$ cat src/rtl/hex_scan_display_n.sv
// ============================================================================
// Module      : hex_scan_display_n
// Description : Multiplexed common-anode seven-segment controller with
//               refresh prescaler, snapshot load, decimal points,
//               leading-zero blanking and PWM brightness.
//               Optional lamp test enabled by macro HEX_SCAN_LAMP_TEST_EN.
// Revision    : 1.0 - initial release
// ============================================================================
`default_nettype none

module hex_scan_display_n #(
  parameter int NUM_DIGITS = 4,
  parameter int CLK_HZ     = 100000000,
  parameter int SCAN_HZ    = 1000,
  parameter int BRIGHT_W   = 3
) (
  input  logic                          clk,
  input  logic                          reset,
  input  logic [4*NUM_DIGITS-1:0]       D,
  input  logic [NUM_DIGITS-1:0]         dp_in,
  input  logic                          load,
  input  logic                          blank_lz,
  input  logic [BRIGHT_W-1:0]           brightness,
`ifdef HEX_SCAN_LAMP_TEST_EN
  input  logic                          lamp_test,
`endif
  output logic [7:0]                    seg,
  output logic [NUM_DIGITS-1:0]         anodes,
  output logic [$clog2(NUM_DIGITS)-1:0] digit_idx
);

  localparam int c_div    = CLK_HZ / SCAN_HZ;
  localparam int c_cnt_w  = $clog2(c_div);
  localparam int c_idx_w  = $clog2(NUM_DIGITS);
  localparam int c_div_w  = $clog2(c_div + 1);
  localparam int c_prod_w = BRIGHT_W + 1 + c_div_w;

  logic [c_cnt_w-1:0]      r_presc;
  logic [c_idx_w-1:0]      r_idx;
  logic [4*NUM_DIGITS-1:0] r_shadow_d;
  logic [NUM_DIGITS-1:0]   r_shadow_dp;
  logic [7:0]              r_seg;
  logic [NUM_DIGITS-1:0]   r_anodes;

  logic                    w_tick;
  logic                    w_lamp;
  logic [3:0]              w_nibble [NUM_DIGITS];
  logic [NUM_DIGITS-1:0]   w_dp;
  logic [NUM_DIGITS-1:0]   w_zero_prefix;
  logic [BRIGHT_W:0]       w_bright_p1;
  logic [c_prod_w-1:0]     w_prod;
  logic [c_prod_w-1:0]     w_on_raw;
  logic [c_prod_w-1:0]     w_on_window;
  logic                    w_blank;
  logic                    w_lit;
  logic [7:0]              w_seg_next;
  logic [NUM_DIGITS-1:0]   w_anodes_next;

  function automatic logic [6:0] f_hex7(input logic [3:0] nib);
    logic [6:0] s;
    s = 7'b1111111;
    unique case (nib)
      4'h0: s = 7'b1000000;
      4'h1: s = 7'b1111001;
      4'h2: s = 7'b0100100;
      4'h3: s = 7'b0110000;
      4'h4: s = 7'b0011001;
      4'h5: s = 7'b0010010;
      4'h6: s = 7'b0000010;
      4'h7: s = 7'b1111000;
      4'h8: s = 7'b0000000;
      4'h9: s = 7'b0010000;
      4'hA: s = 7'b0001000;
      4'hB: s = 7'b0000011;
      4'hC: s = 7'b1000110;
      4'hD: s = 7'b0100001;
      4'hE: s = 7'b0000110;
      4'hF: s = 7'b0001110;
    endcase
    return s;
  endfunction

`ifdef HEX_SCAN_LAMP_TEST_EN
  assign w_lamp = lamp_test;
`else
  assign w_lamp = 1'b0;
`endif

  assign w_tick = (r_presc == c_cnt_w'(c_div - 1));

  // Re-order the shadow word into left-to-right digit order; the zero prefix
  // marks digits whose own nibble and every nibble to their left are zero.
  generate
    for (genvar k = 0; k < NUM_DIGITS; k++) begin : g_digit
      assign w_nibble[k] = r_shadow_d[4*(NUM_DIGITS-k)-1 -: 4];
      assign w_dp[k]     = r_shadow_dp[NUM_DIGITS-1-k];
      if (k == 0) begin : g_first
        assign w_zero_prefix[k] = (w_nibble[k] == 4'h0);
      end else begin : g_rest
        assign w_zero_prefix[k] = w_zero_prefix[k-1] & (w_nibble[k] == 4'h0);
      end
    end
  endgenerate

  assign w_bright_p1 = {1'b0, brightness} + {{BRIGHT_W{1'b0}}, 1'b1};
  assign w_prod      = c_prod_w'(w_bright_p1) * c_prod_w'(c_div);
  assign w_on_raw    = w_prod >> BRIGHT_W;
  assign w_on_window = (w_on_raw == '0) ? c_prod_w'(1) : w_on_raw;

  always_comb begin
    w_blank       = blank_lz & w_zero_prefix[r_idx]
                  & (r_idx != c_idx_w'(NUM_DIGITS - 1)) & ~w_lamp;
    w_lit         = (c_prod_w'(r_presc) < w_on_window) & ~w_blank;
    w_anodes_next = '1;
    for (int k = 0; k < NUM_DIGITS; k++) begin
      if (w_lit && (NUM_DIGITS - 1 - k == int'(r_idx))) begin
        w_anodes_next[k] = 1'b0;
      end
    end
    if (w_lamp) begin
      w_seg_next = 8'h00;
    end else if (w_blank) begin
      w_seg_next = 8'hFF;
    end else begin
      w_seg_next = {~w_dp[r_idx], f_hex7(w_nibble[r_idx])};
    end
  end

  always_ff @(posedge clk or posedge reset) begin
    if (reset) begin
      r_presc     <= '0;
      r_idx       <= '0;
      r_shadow_d  <= '0;
      r_shadow_dp <= '0;
      r_seg       <= 8'hFF;
      r_anodes    <= '1;
    end else begin
      r_presc <= w_tick ? '0 : r_presc + c_cnt_w'(1);
      if (w_tick) begin
        r_idx <= (r_idx == c_idx_w'(NUM_DIGITS - 1)) ? '0 : r_idx + c_idx_w'(1);
      end
      if (load) begin
        r_shadow_d  <= D;
        r_shadow_dp <= dp_in;
      end
      r_seg    <= w_seg_next;
      r_anodes <= w_anodes_next;
    end
  end

  assign seg       = r_seg;
  assign anodes    = r_anodes;
  assign digit_idx = r_idx;

endmodule

`default_nettype wire

$ cat config.mk
export PLATFORM = ihp-sg13g2
export DESIGN_NAME = hex_scan_display_n
export DESIGN_NICKNAME = d
export VERILOG_FILES = /design/src/rtl/hex_scan_display_n.sv
export SDC_FILE = /design/constraint.sdc
export NUM_CORES = 1
export LEC_CHECK = 0
export ABC_AREA = 0
export BUFFER_PORTS_ARGS = -buffer_cell sg13g2_buf_1
export CAP_MARGIN = 15
export CORE_UTILIZATION = 42
export CTS_CLUSTER_DIAMETER = 50
export DETAILED_ROUTE_END_ITERATION = 16
export SYNTH_ARGS = -nofsm -noshare
export SYNTH_HDL_FRONTEND = slang
export SYNTH_SLANG_ARGS = --single-unit
$ cat constraint.sdc
create_clock -name clk -period 1.7 [get_ports clk]
set_input_delay 0.17 -clock clk [delete_from_list [all_inputs] [get_ports clk]]
set_output_delay 0.17 -clock clk [all_outputs]
set_load 0.02 [all_outputs]
==> results of run 1 <==
[through the flow]
stage          hold WS, ps  worst slack (ps)  cells  cell area [µm²]  power, mW
3_5_place_dp           290               301    321             5340       1.95
3_3_place_gp           288               344    321             5340       1.94
6_report               123               303    335             5490       2.38
2_1_floorplan          269               430    271             5020       1.88
4_1_cts                107               288    335             5490       2.41
5_1_grt               97.2               180    335             5490       2.48
[logic make-up (layout without fill, tap and decap cells)]
logic type	Yosys count	count (layout)	synth area share, %
multiplexers	29	29	12.5
AND/OR/NAND/NOR	85	85	16.3
buffers and inverters	42	106	6.00
AO/OA/AOI/OAI	42	42	9.10
flip-flops	51	51	49.7
XOR/XNOR	22	22	6.36
[cell usage in the layout, fill, tap and decap left out, types with 12 or more instances in the layout]
cell,netlist,final
mux2_1,23,23
xnor2_1,19,19
inv_1,30,35
dfrbpq_1,51,51
buf_1,8,61
nand2_1,12,12
o21ai_1,15,15
nor2_1,15,15
[worst max-delay path by stage]
stage                 to  slack, ps    startpoint  cells past startpoint
2_1_floorplan  anodes[0]        430         reset                      1
3_3_place_gp   anodes[0]        340  digit_idx[0]                      6
3_5_place_dp   anodes[1]        300  digit_idx[0]                      6
4_1_cts        anodes[1]        290  digit_idx[0]                      6
5_1_grt        anodes[1]        180  digit_idx[0]                      6
6_report       anodes[1]        300  digit_idx[0]                      6
[metal layers]
metal	part of all wire (%)	routed length, µm
Metal3	46	3710
Metal5	0	0
Metal4	1.3	102
Metal2	53	4230
[layout make-up]
class / count / area [µm²]
inverters: 30 / 163
clock buffers: 9 / 131
multi-input cells: 178 / 2220
clock inverters: 5 / 27.2
fillers: 669 / 6040
flip-flops and latches: 51 / 2500
repair buffers: 62 / 452
[registers in the layout, summed over array words and instances (netlist names)]
| register | flops |
|---|---|
| r_presc | 17 |
| r_shadow_d | 16 |
| seg | 8 |
| anodes | 4 |
| r_shadow_dp | 4 |
| digit_idx | 2 |
[power groups by stage]
stage / clock (mW) / combinational, mW / sequential [mW]
after global routing: 0.523 / 0.249 / 1.71
after global placement: 0 / 0.220 / 1.72
after floorplan: 0 / 0.163 / 1.71
after detailed placement: 0 / 0.224 / 1.72
after CTS: 0.480 / 0.225 / 1.70
final: 0.459 / 0.221 / 1.70
==> impl_metrics.env, run 1 <==
export IMPL_outcome="finished clean"
export IMPL_first_iter_violations=166
export IMPL_port_buffers=40
export IMPL_grt_pass1_vias=2141
export IMPL_postCtsSetupRepairBufs=0
export IMPL_powerDensity_nw_per_um2=434
export IMPL_busiest_layer="Metal2"
export IMPL_fin_skew_ps=5.09
export IMPL_synth_top_area_share_pct=49.7
export IMPL_netlist_top_cells_area="dfrbpq_1, mux2_1, xnor2_1"
export IMPL_routedWlPerCell_um=24.0
export IMPL_min_path_cells=2
export IMPL_seqPwrFrac_pct=71.5
export IMPL_n_tap_cell=0
export IMPL_cts_resized=0
export IMPL_setup_viol=0
export IMPL_cp_slowest_cell="dfrbpq_1"
export IMPL_clock_sinks=51
export IMPL_grt_pass1_wl_um=13400
export IMPL_tns_ps=0
export IMPL_grt_use_metal3_pct=8.81
export IMPL_start_kind="flip-flop"
export IMPL_cp_max_fo=8
export IMPL_crit_type="reg -> reg"
export IMPL_end_kind="flip-flop"
export IMPL_die_w_um=144
export IMPL_fmax_mhz=716
export IMPL_synth_cell_area_um2=5020
export IMPL_swShare_pct=16.7
export IMPL_area_growth_syn_to_layout_pct=9.39
export IMPL_ys_seq_elements=51
export IMPL_min_period_over_period_pct=82.2
export IMPL_routed_wl_um=8040
export IMPL_hold_path_startpoint="D[0]"
export IMPL_crit_family="compound AO/OA/AOI/OAI gates"
export IMPL_comb_power_share_pct=9.3
export IMPL_antenna_found_initial=0
export IMPL_worstMarginPinSlew_ps=258
export IMPL_grt_max_degree=9
export IMPL_synth_cells=271
export IMPL_irDropWorstVdd_uv=3270
export IMPL_synthDistinctLibCells=30
export IMPL_power_internal_mw=1.98
export IMPL_io_pin_count=41
export IMPL_final_nets=359
export IMPL_cts_max_level=3
export IMPL_grt_usage_pct=5.54
export IMPL_crit_arrival_ps=1500
export IMPL_final_util_pct=47.6
export IMPL_r2r_start="digit_idx[0]"
export IMPL_numCtsBuffers=9
export IMPL_syn_num_nets=298
export IMPL_num_vias=2015
export IMPL_clkTransAtPathRegs_ps=50
export IMPL_num_antenna_cells=0
export IMPL_worstReg2RegEnd="anodes[1]"
export IMPL_clock_latency_ps=230
export IMPL_clock_path_buffers=2
export IMPL_p_sw_uw=399
export IMPL_cts_tree="done"
export IMPL_slew_viol_final=0
export IMPL_grt_overflow=0
export IMPL_slew_limit_headroom_pct=89.7
export IMPL_dieArea_um2=20800
export IMPL_hp_class="in -> reg"
export IMPL_firstDrtPassIters=4
export IMPL_synth_seq_area_share_pct=49.7
export IMPL_ctsHoldBuffers=0
export IMPL_pwr_share_clk_pct=19.3
export IMPL_yosys_warnings=1
export IMPL_routabilityCongestion=0.506
export IMPL_finalHoldViolations=0
export IMPL_synthTopCellsByCount="dfrbpq_1, inv_1, mux2_1, xnor2_1"
export IMPL_slowest_delay_ps=300
export IMPL_ff2ff_path_depth=6
export IMPL_synth_ff_type="dfrbpq_1"
export IMPL_place_hpwl_um=6350
export IMPL_worstPathCellList="inv_1 -> o21ai_1 -> a21oi_2 -> nor4_2 -> nand4_1 -> a21oi_1"
export IMPL_core_area_um2=11500
export IMPL_synth_area_per_cell_um2=18.5
export IMPL_die_height_um=144
export IMPL_drive_above_1_share_pct=4.18
export IMPL_critPathBufInv=1
export IMPL_viasPerCell=6.01
export IMPL_period_needed_ps=1400
export IMPL_metal4_usage_pct=0
export IMPL_use_metal2_pct=14.0
export IMPL_drc=0
export IMPL_placement_rows=28
export IMPL_r2r_setup_slack_ps=300
export IMPL_yosys_cell_count_top_type="dfrbpq_1"
export IMPL_hold_path_end="r_shadow_d[0]"
export IMPL_root_buffer="buf_4"
export IMPL_rsz0062_at_grt="false"
export IMPL_crit_required_ps=1810
export IMPL_drv_fanout=0
export IMPL_synth_largest_area_cell="dfrbpq_1"
export IMPL_postRouteAntennaNets=0
export IMPL_drv_cap=0
export IMPL_leakage_nw=404
export IMPL_start_util_pct=43.5
No activity file was read; power rests on OpenSTA's default activity.
==> run 2: changes to the inputs <==
==> constraint.sdc (replaced) <==
create_clock -name clk -period 1.4 [get_ports clk]
set_input_delay 0.14 -clock clk [delete_from_list [all_inputs] [get_ports clk]]
set_output_delay 0.14 -clock clk [all_outputs]
set_load 0.02 [all_outputs]
==> run 2 against run 1 <==
Against the previous run:
- clock-buffer cell count unchanged
- core utilization rose by 0.57 points
- largest power group unchanged
- critical path type unchanged
- critical path depth decreased by 1
==> impl_metrics.env, run 2 (synthesis results as in run 1) <==
export IMPL_firstDrtPassIters=4
export IMPL_numCtsBuffers=9
export IMPL_port_buffers=40
export IMPL_largest_register="r_presc"
export IMPL_fin_skew_ps=6.21
export IMPL_clock_sinks=51
export IMPL_tns_ps=0
export IMPL_clock_path_buffers=2
export IMPL_drive_above_1_share_pct=5.25
export IMPL_clkTransAtPathRegs_ps=50
export IMPL_grt_usage_pct=5.58
export IMPL_place_hpwl_um=6420
export IMPL_slowest_delay_ps=260
export IMPL_start_kind="flip-flop"
export IMPL_outcome="finished clean"
export IMPL_final_nets=367
export IMPL_grt_pass1_wl_um=13600
export IMPL_fmax_mhz=806
export IMPL_wl_metal4_um=181
export IMPL_placement_rows=28
export IMPL_grt_pass1_vias=2226
export IMPL_postRouteAntennaNets=0
export IMPL_slew_viol_final=0
export IMPL_die_w_um=144
export IMPL_routabilityCongestion=0.509
export IMPL_cts_resized=0
export IMPL_crit_arrival_ps=1360
export IMPL_timing_hold_ws_ps=87.8
export IMPL_routed_wl_um=8090
export IMPL_root_buffer="buf_4"
export IMPL_drc=0
export IMPL_ctsHoldBuffers=0
export IMPL_postCtsSetupRepairBufs=0
export IMPL_leakage_nw=395
export IMPL_io_pin_count=41
export IMPL_end_kind="flip-flop"
export IMPL_n_tap_cell=0
export IMPL_antenna_found_initial=0
export IMPL_slew_limit_headroom_pct=89.4
export IMPL_path_common_cell="nand4_1"
export IMPL_cp_max_fo=5
export IMPL_crit_required_ps=1520
export IMPL_setup_viol=0
export IMPL_irDropWorstVdd_uv=5040
export IMPL_viasPerCell=6.02
export IMPL_start_util_pct=43.5
export IMPL_worstPathCellList="nand4_1 -> nor2_1 -> nand4_1 -> nor2b_1 -> mux2_2"
export IMPL_final_common_cell="buf_1"
export IMPL_clock_latency_ps=230
export IMPL_num_vias=2064
export IMPL_die_height_um=144
export IMPL_dieArea_um2=20800
export IMPL_wl_metal2_um=4220
export IMPL_worstMarginPinSlew_ps=266
export IMPL_largest_register_ffs=17
export IMPL_hp_class="in -> reg"
export IMPL_num_antenna_cells=0
export IMPL_wl_metal3_um=3700
export IMPL_cp_slowest_cell="nand4_1"
export IMPL_cts_tree="done"
export IMPL_period_needed_ps=1240
export IMPL_area_growth_syn_to_layout_pct=10.7
export IMPL_cts_max_level=3
export IMPL_grt_max_degree=9
export IMPL_finalHoldViolations=0
export IMPL_crit_type="reg -> reg"
export IMPL_crit_family="simple AND/OR/NAND/NOR gates"
export IMPL_grt_overflow=0
export IMPL_drv_fanout=0
export IMPL_layout_common_cells="buf_1, dfrbpq_1, inv_1"
export IMPL_core_area_um2=11500
export IMPL_powerDensity_nw_per_um2=522
export IMPL_drv_cap=0
export IMPL_first_iter_violations=108
export IMPL_critPathBufInv=0
export IMPL_routedWlPerCell_um=23.6
export IMPL_rsz0062_at_grt="false"
export IMPL_min_period_over_period_pct=88.7
export IMPL_final_util_pct=48.2
run 2: changes by cell type in the layout (fill, tap and decap cells not counted):
cell / delta
buf_2: +3
dfrbpq_1: -1
dfrbpq_2: +1
buf_1: +5
run 2: layout make-up:
cell class                 instances  area (µm²)
fill                             674        5970
clock buffer                       9         131
multi-input combinational        178        2220
clock inverter                     5        27.2
timing repair buffer              70         515
inverter                          30         163
sequential                        51        2500
run 2: power breakdown:
group | internal (mW) | switching, mW
Clock | 0.248 | 0.308
Sequential | 2.04 | 0.0314
Combinational | 0.129 | 0.147
Total | 2.41 | 0.487
run 2: final timing paths:
check                      startpoint             end  slack (ps)  cells after the start
hold reg to reg            r_presc[1]      r_presc[1]         290                      1
max in group asynchronous       reset      r_presc[4]         730                      4
setup reg to reg           r_presc[0]     r_presc[15]         160                      5
min in group asynchronous       reset  r_shadow_dp[2]         210                      2
setup / recovery           r_presc[0]     r_presc[15]         160                      5
hold / removal                   D[3]   r_shadow_d[3]          90                      2
run 2: routing by layer:
metal	vias up	part of all wire (%)	GRT usage [%]
Metal3	32	46	8.83
Metal1	1139	-	-
Metal2	893	52	14.1
Metal5	-	0	0
Metal4	0	2.2	0
run 2: per-stage QoR:
stage | power (mW) | instances | setup WS, ps | instance area, µm²
3_5_place_dp | 2.37 | 329 | 97.8 | 5400
4_1_cts | 2.92 | 343 | 82.4 | 5560
6_report | 2.90 | 343 | 159 | 5560
3_3_place_gp | 2.37 | 329 | 163 | 5400
5_1_grt | 3.01 | 343 | 29.2 | 5560
2_1_floorplan | 2.28 | 271 | 160 | 5020
==> run 3: changes to the inputs <==
--- a/config.mk
+++ b/config.mk
@@ -6,7 +6,7 @@
 export NUM_CORES = 1
 export LEC_CHECK = 0
 export ABC_AREA = 0
-export BUFFER_PORTS_ARGS = -buffer_cell sg13g2_buf_1
+export BUFFER_PORTS_ARGS = -buffer_cell sg13g2_buf_2
 export CAP_MARGIN = 15
 export CORE_UTILIZATION = 42
 export CTS_CLUSTER_DIAMETER = 50
==> run 3 against run 2 <==
Against the previous run:
- flip-flop and latch count unchanged
- clock-buffer cell count unchanged
- combinational power up 5%
- total power increased by 0.64%
- final area increased by 0.95%
- setup slack worse by 21 ps
- critical path type unchanged
- highest routed layer unchanged
==> impl_metrics.env, run 3 (synthesis results as in run 1) <==
export IMPL_grt_overflow=0
export IMPL_drive_above_1_share_pct=16.5
export IMPL_die_height_um=144
export IMPL_routed_wl_um=7990
export IMPL_drv_fanout=0
export IMPL_numCtsBuffers=9
export IMPL_tns_ps=0
export IMPL_area_growth_syn_to_layout_pct=11.7
export IMPL_final_common_cell="dfrbpq_1"
export IMPL_num_antenna_cells=0
export IMPL_slew_viol_final=0
export IMPL_worstMarginPinSlew_ps=273
export IMPL_startpoint="r_presc[2]"
export IMPL_io_pin_count=41
export IMPL_clock_sinks=51
export IMPL_fin_skew_ps=7.86
export IMPL_grt_pass1_wl_um=13200
export IMPL_place_hpwl_um=6210
export IMPL_viasPerCell=6.22
export IMPL_ctsHoldBuffers=0
export IMPL_drc=0
export IMPL_placement_rows=28
export IMPL_grt_use_metal3_pct=9.21
export IMPL_start_kind="flip-flop"
export IMPL_min_period_over_period_pct=90.1
export IMPL_clkTransAtPathRegs_ps=50
export IMPL_slew_limit_headroom_pct=89.1
export IMPL_antenna_found_initial=0
export IMPL_postRouteAntennaNets=0
export IMPL_grt_pass1_vias=2229
export IMPL_cts_max_level=3
export IMPL_use_metal2_pct=13.0
export IMPL_num_vias=2116
export IMPL_finalHoldViolations=0
export IMPL_routedWlPerCell_um=23.5
export IMPL_dieArea_um2=20800
export IMPL_end_kind="flip-flop"
export IMPL_powerDensity_nw_per_um2=520
export IMPL_outcome="finished clean"
export IMPL_rsz0062_at_grt="false"
export IMPL_clock_path_buffers=2
export IMPL_hp_class="in -> reg"
export IMPL_start_util_pct=43.5
export IMPL_leakage_nw=398
export IMPL_busiest_layer="Metal2"
export IMPL_largest_register="r_presc"
export IMPL_cp_max_fo=5
export IMPL_port_buffers=40
export IMPL_wl_metal4_um=202
export IMPL_metal4_usage_pct=0
export IMPL_wl_metal3_um=3840
export IMPL_period_needed_ps=1260
export IMPL_clock_latency_ps=230
export IMPL_drv_cap=0
export IMPL_die_w_um=144
export IMPL_routabilityCongestion=0.506
export IMPL_n_tap_cell=0
export IMPL_cts_tree="done"
export IMPL_first_iter_violations=189
export IMPL_hold_path_startpoint="D[11]"
export IMPL_crit_required_ps=1510
export IMPL_setup_viol=0
export IMPL_crit_arrival_ps=1370
export IMPL_core_area_um2=11500
export IMPL_fmax_mhz=793
export IMPL_root_buffer="buf_4"
export IMPL_final_nets=364
export IMPL_irDropWorstVdd_uv=5710
export IMPL_grt_max_degree=9
export IMPL_crit_type="reg -> reg"
export IMPL_grt_usage_pct=5.45
export IMPL_firstDrtPassIters=4
export IMPL_final_util_pct=48.7
export IMPL_layout_common_cells="dfrbpq_1, buf_2, inv_1"
export IMPL_r2r_start="r_presc[2]"
export IMPL_wl_metal2_um=3950
export IMPL_largest_register_ffs=17
[run 3: changes by cell type in the layout (fill, tap and decap cells not counted)]
cell / delta
buf_1: -41
buf_2: +37
buf_4: +1
[run 3: cell type report]
type / instances / area, µm²
inverters: 30 / 163
fillers: 675 / 5920
flip-flops and latches: 51 / 2500
clock inverters: 5 / 27.2
multi-input cells: 178 / 2220
repair buffers: 67 / 568
clock buffers: 9 / 131
[run 3: path summary, 6_finish.rpt]
kind                            cells after the start  slack (ps)              to
worst max-delay path                                5         140     r_presc[13]
worst min-delay path                                2         100  r_shadow_d[11]
worst max register to register                      5         140     r_presc[13]
worst min register to register                      1         310      r_presc[1]
max in group asynchronous                           4         710   r_shadow_d[4]
min in group asynchronous                           2         250     r_presc[12]
[run 3: power by group]
group	total, mW	internal (mW)	switching (mW)
Clock	0.562	0.248	0.313
Combinational	0.289	0.143	0.145
Sequential	2.07	2.04	0.0324
Total	2.92	2.43	0.491
[run 3: timing repair]
item / in CTS / in global routing
setup buffers: 0 / 0
resized for setup: 0 / 1
endpoints found under the hold margin: 0 / 0
setup endpoints to repair: 0 / 1
[run 3: stage by stage]
step | hold slack, ps | cell area (µm²) | setup WS, ps | cells | power (mW)
after floorplan | 269 | 5020 | 160 | 271 | 2.28
after CTS | 81.8 | 5610 | 112 | 340 | 2.94
final | 99.9 | 5610 | 138 | 340 | 2.92
after global placement | 287 | 5450 | 168 | 326 | 2.38
after detailed placement | 293 | 5450 | 120 | 326 | 2.38
after global routing | 69.3 | 5610 | 17.3 | 340 | 3.03
[run 3: critical path, stage by stage, from the launching register on]
cell	delay (ps)
dfrbpq_1	230
nand4_1	280
nor4_2	210
buf_1	170
nand4_1	150
xnor2_1	120
[run 3: per-layer routing]
metal,vias up,part of all wire (%)
Metal5,-,0
Metal4,0,2.5
Metal3,37,48
Metal2,935,49
Metal1,1144,-
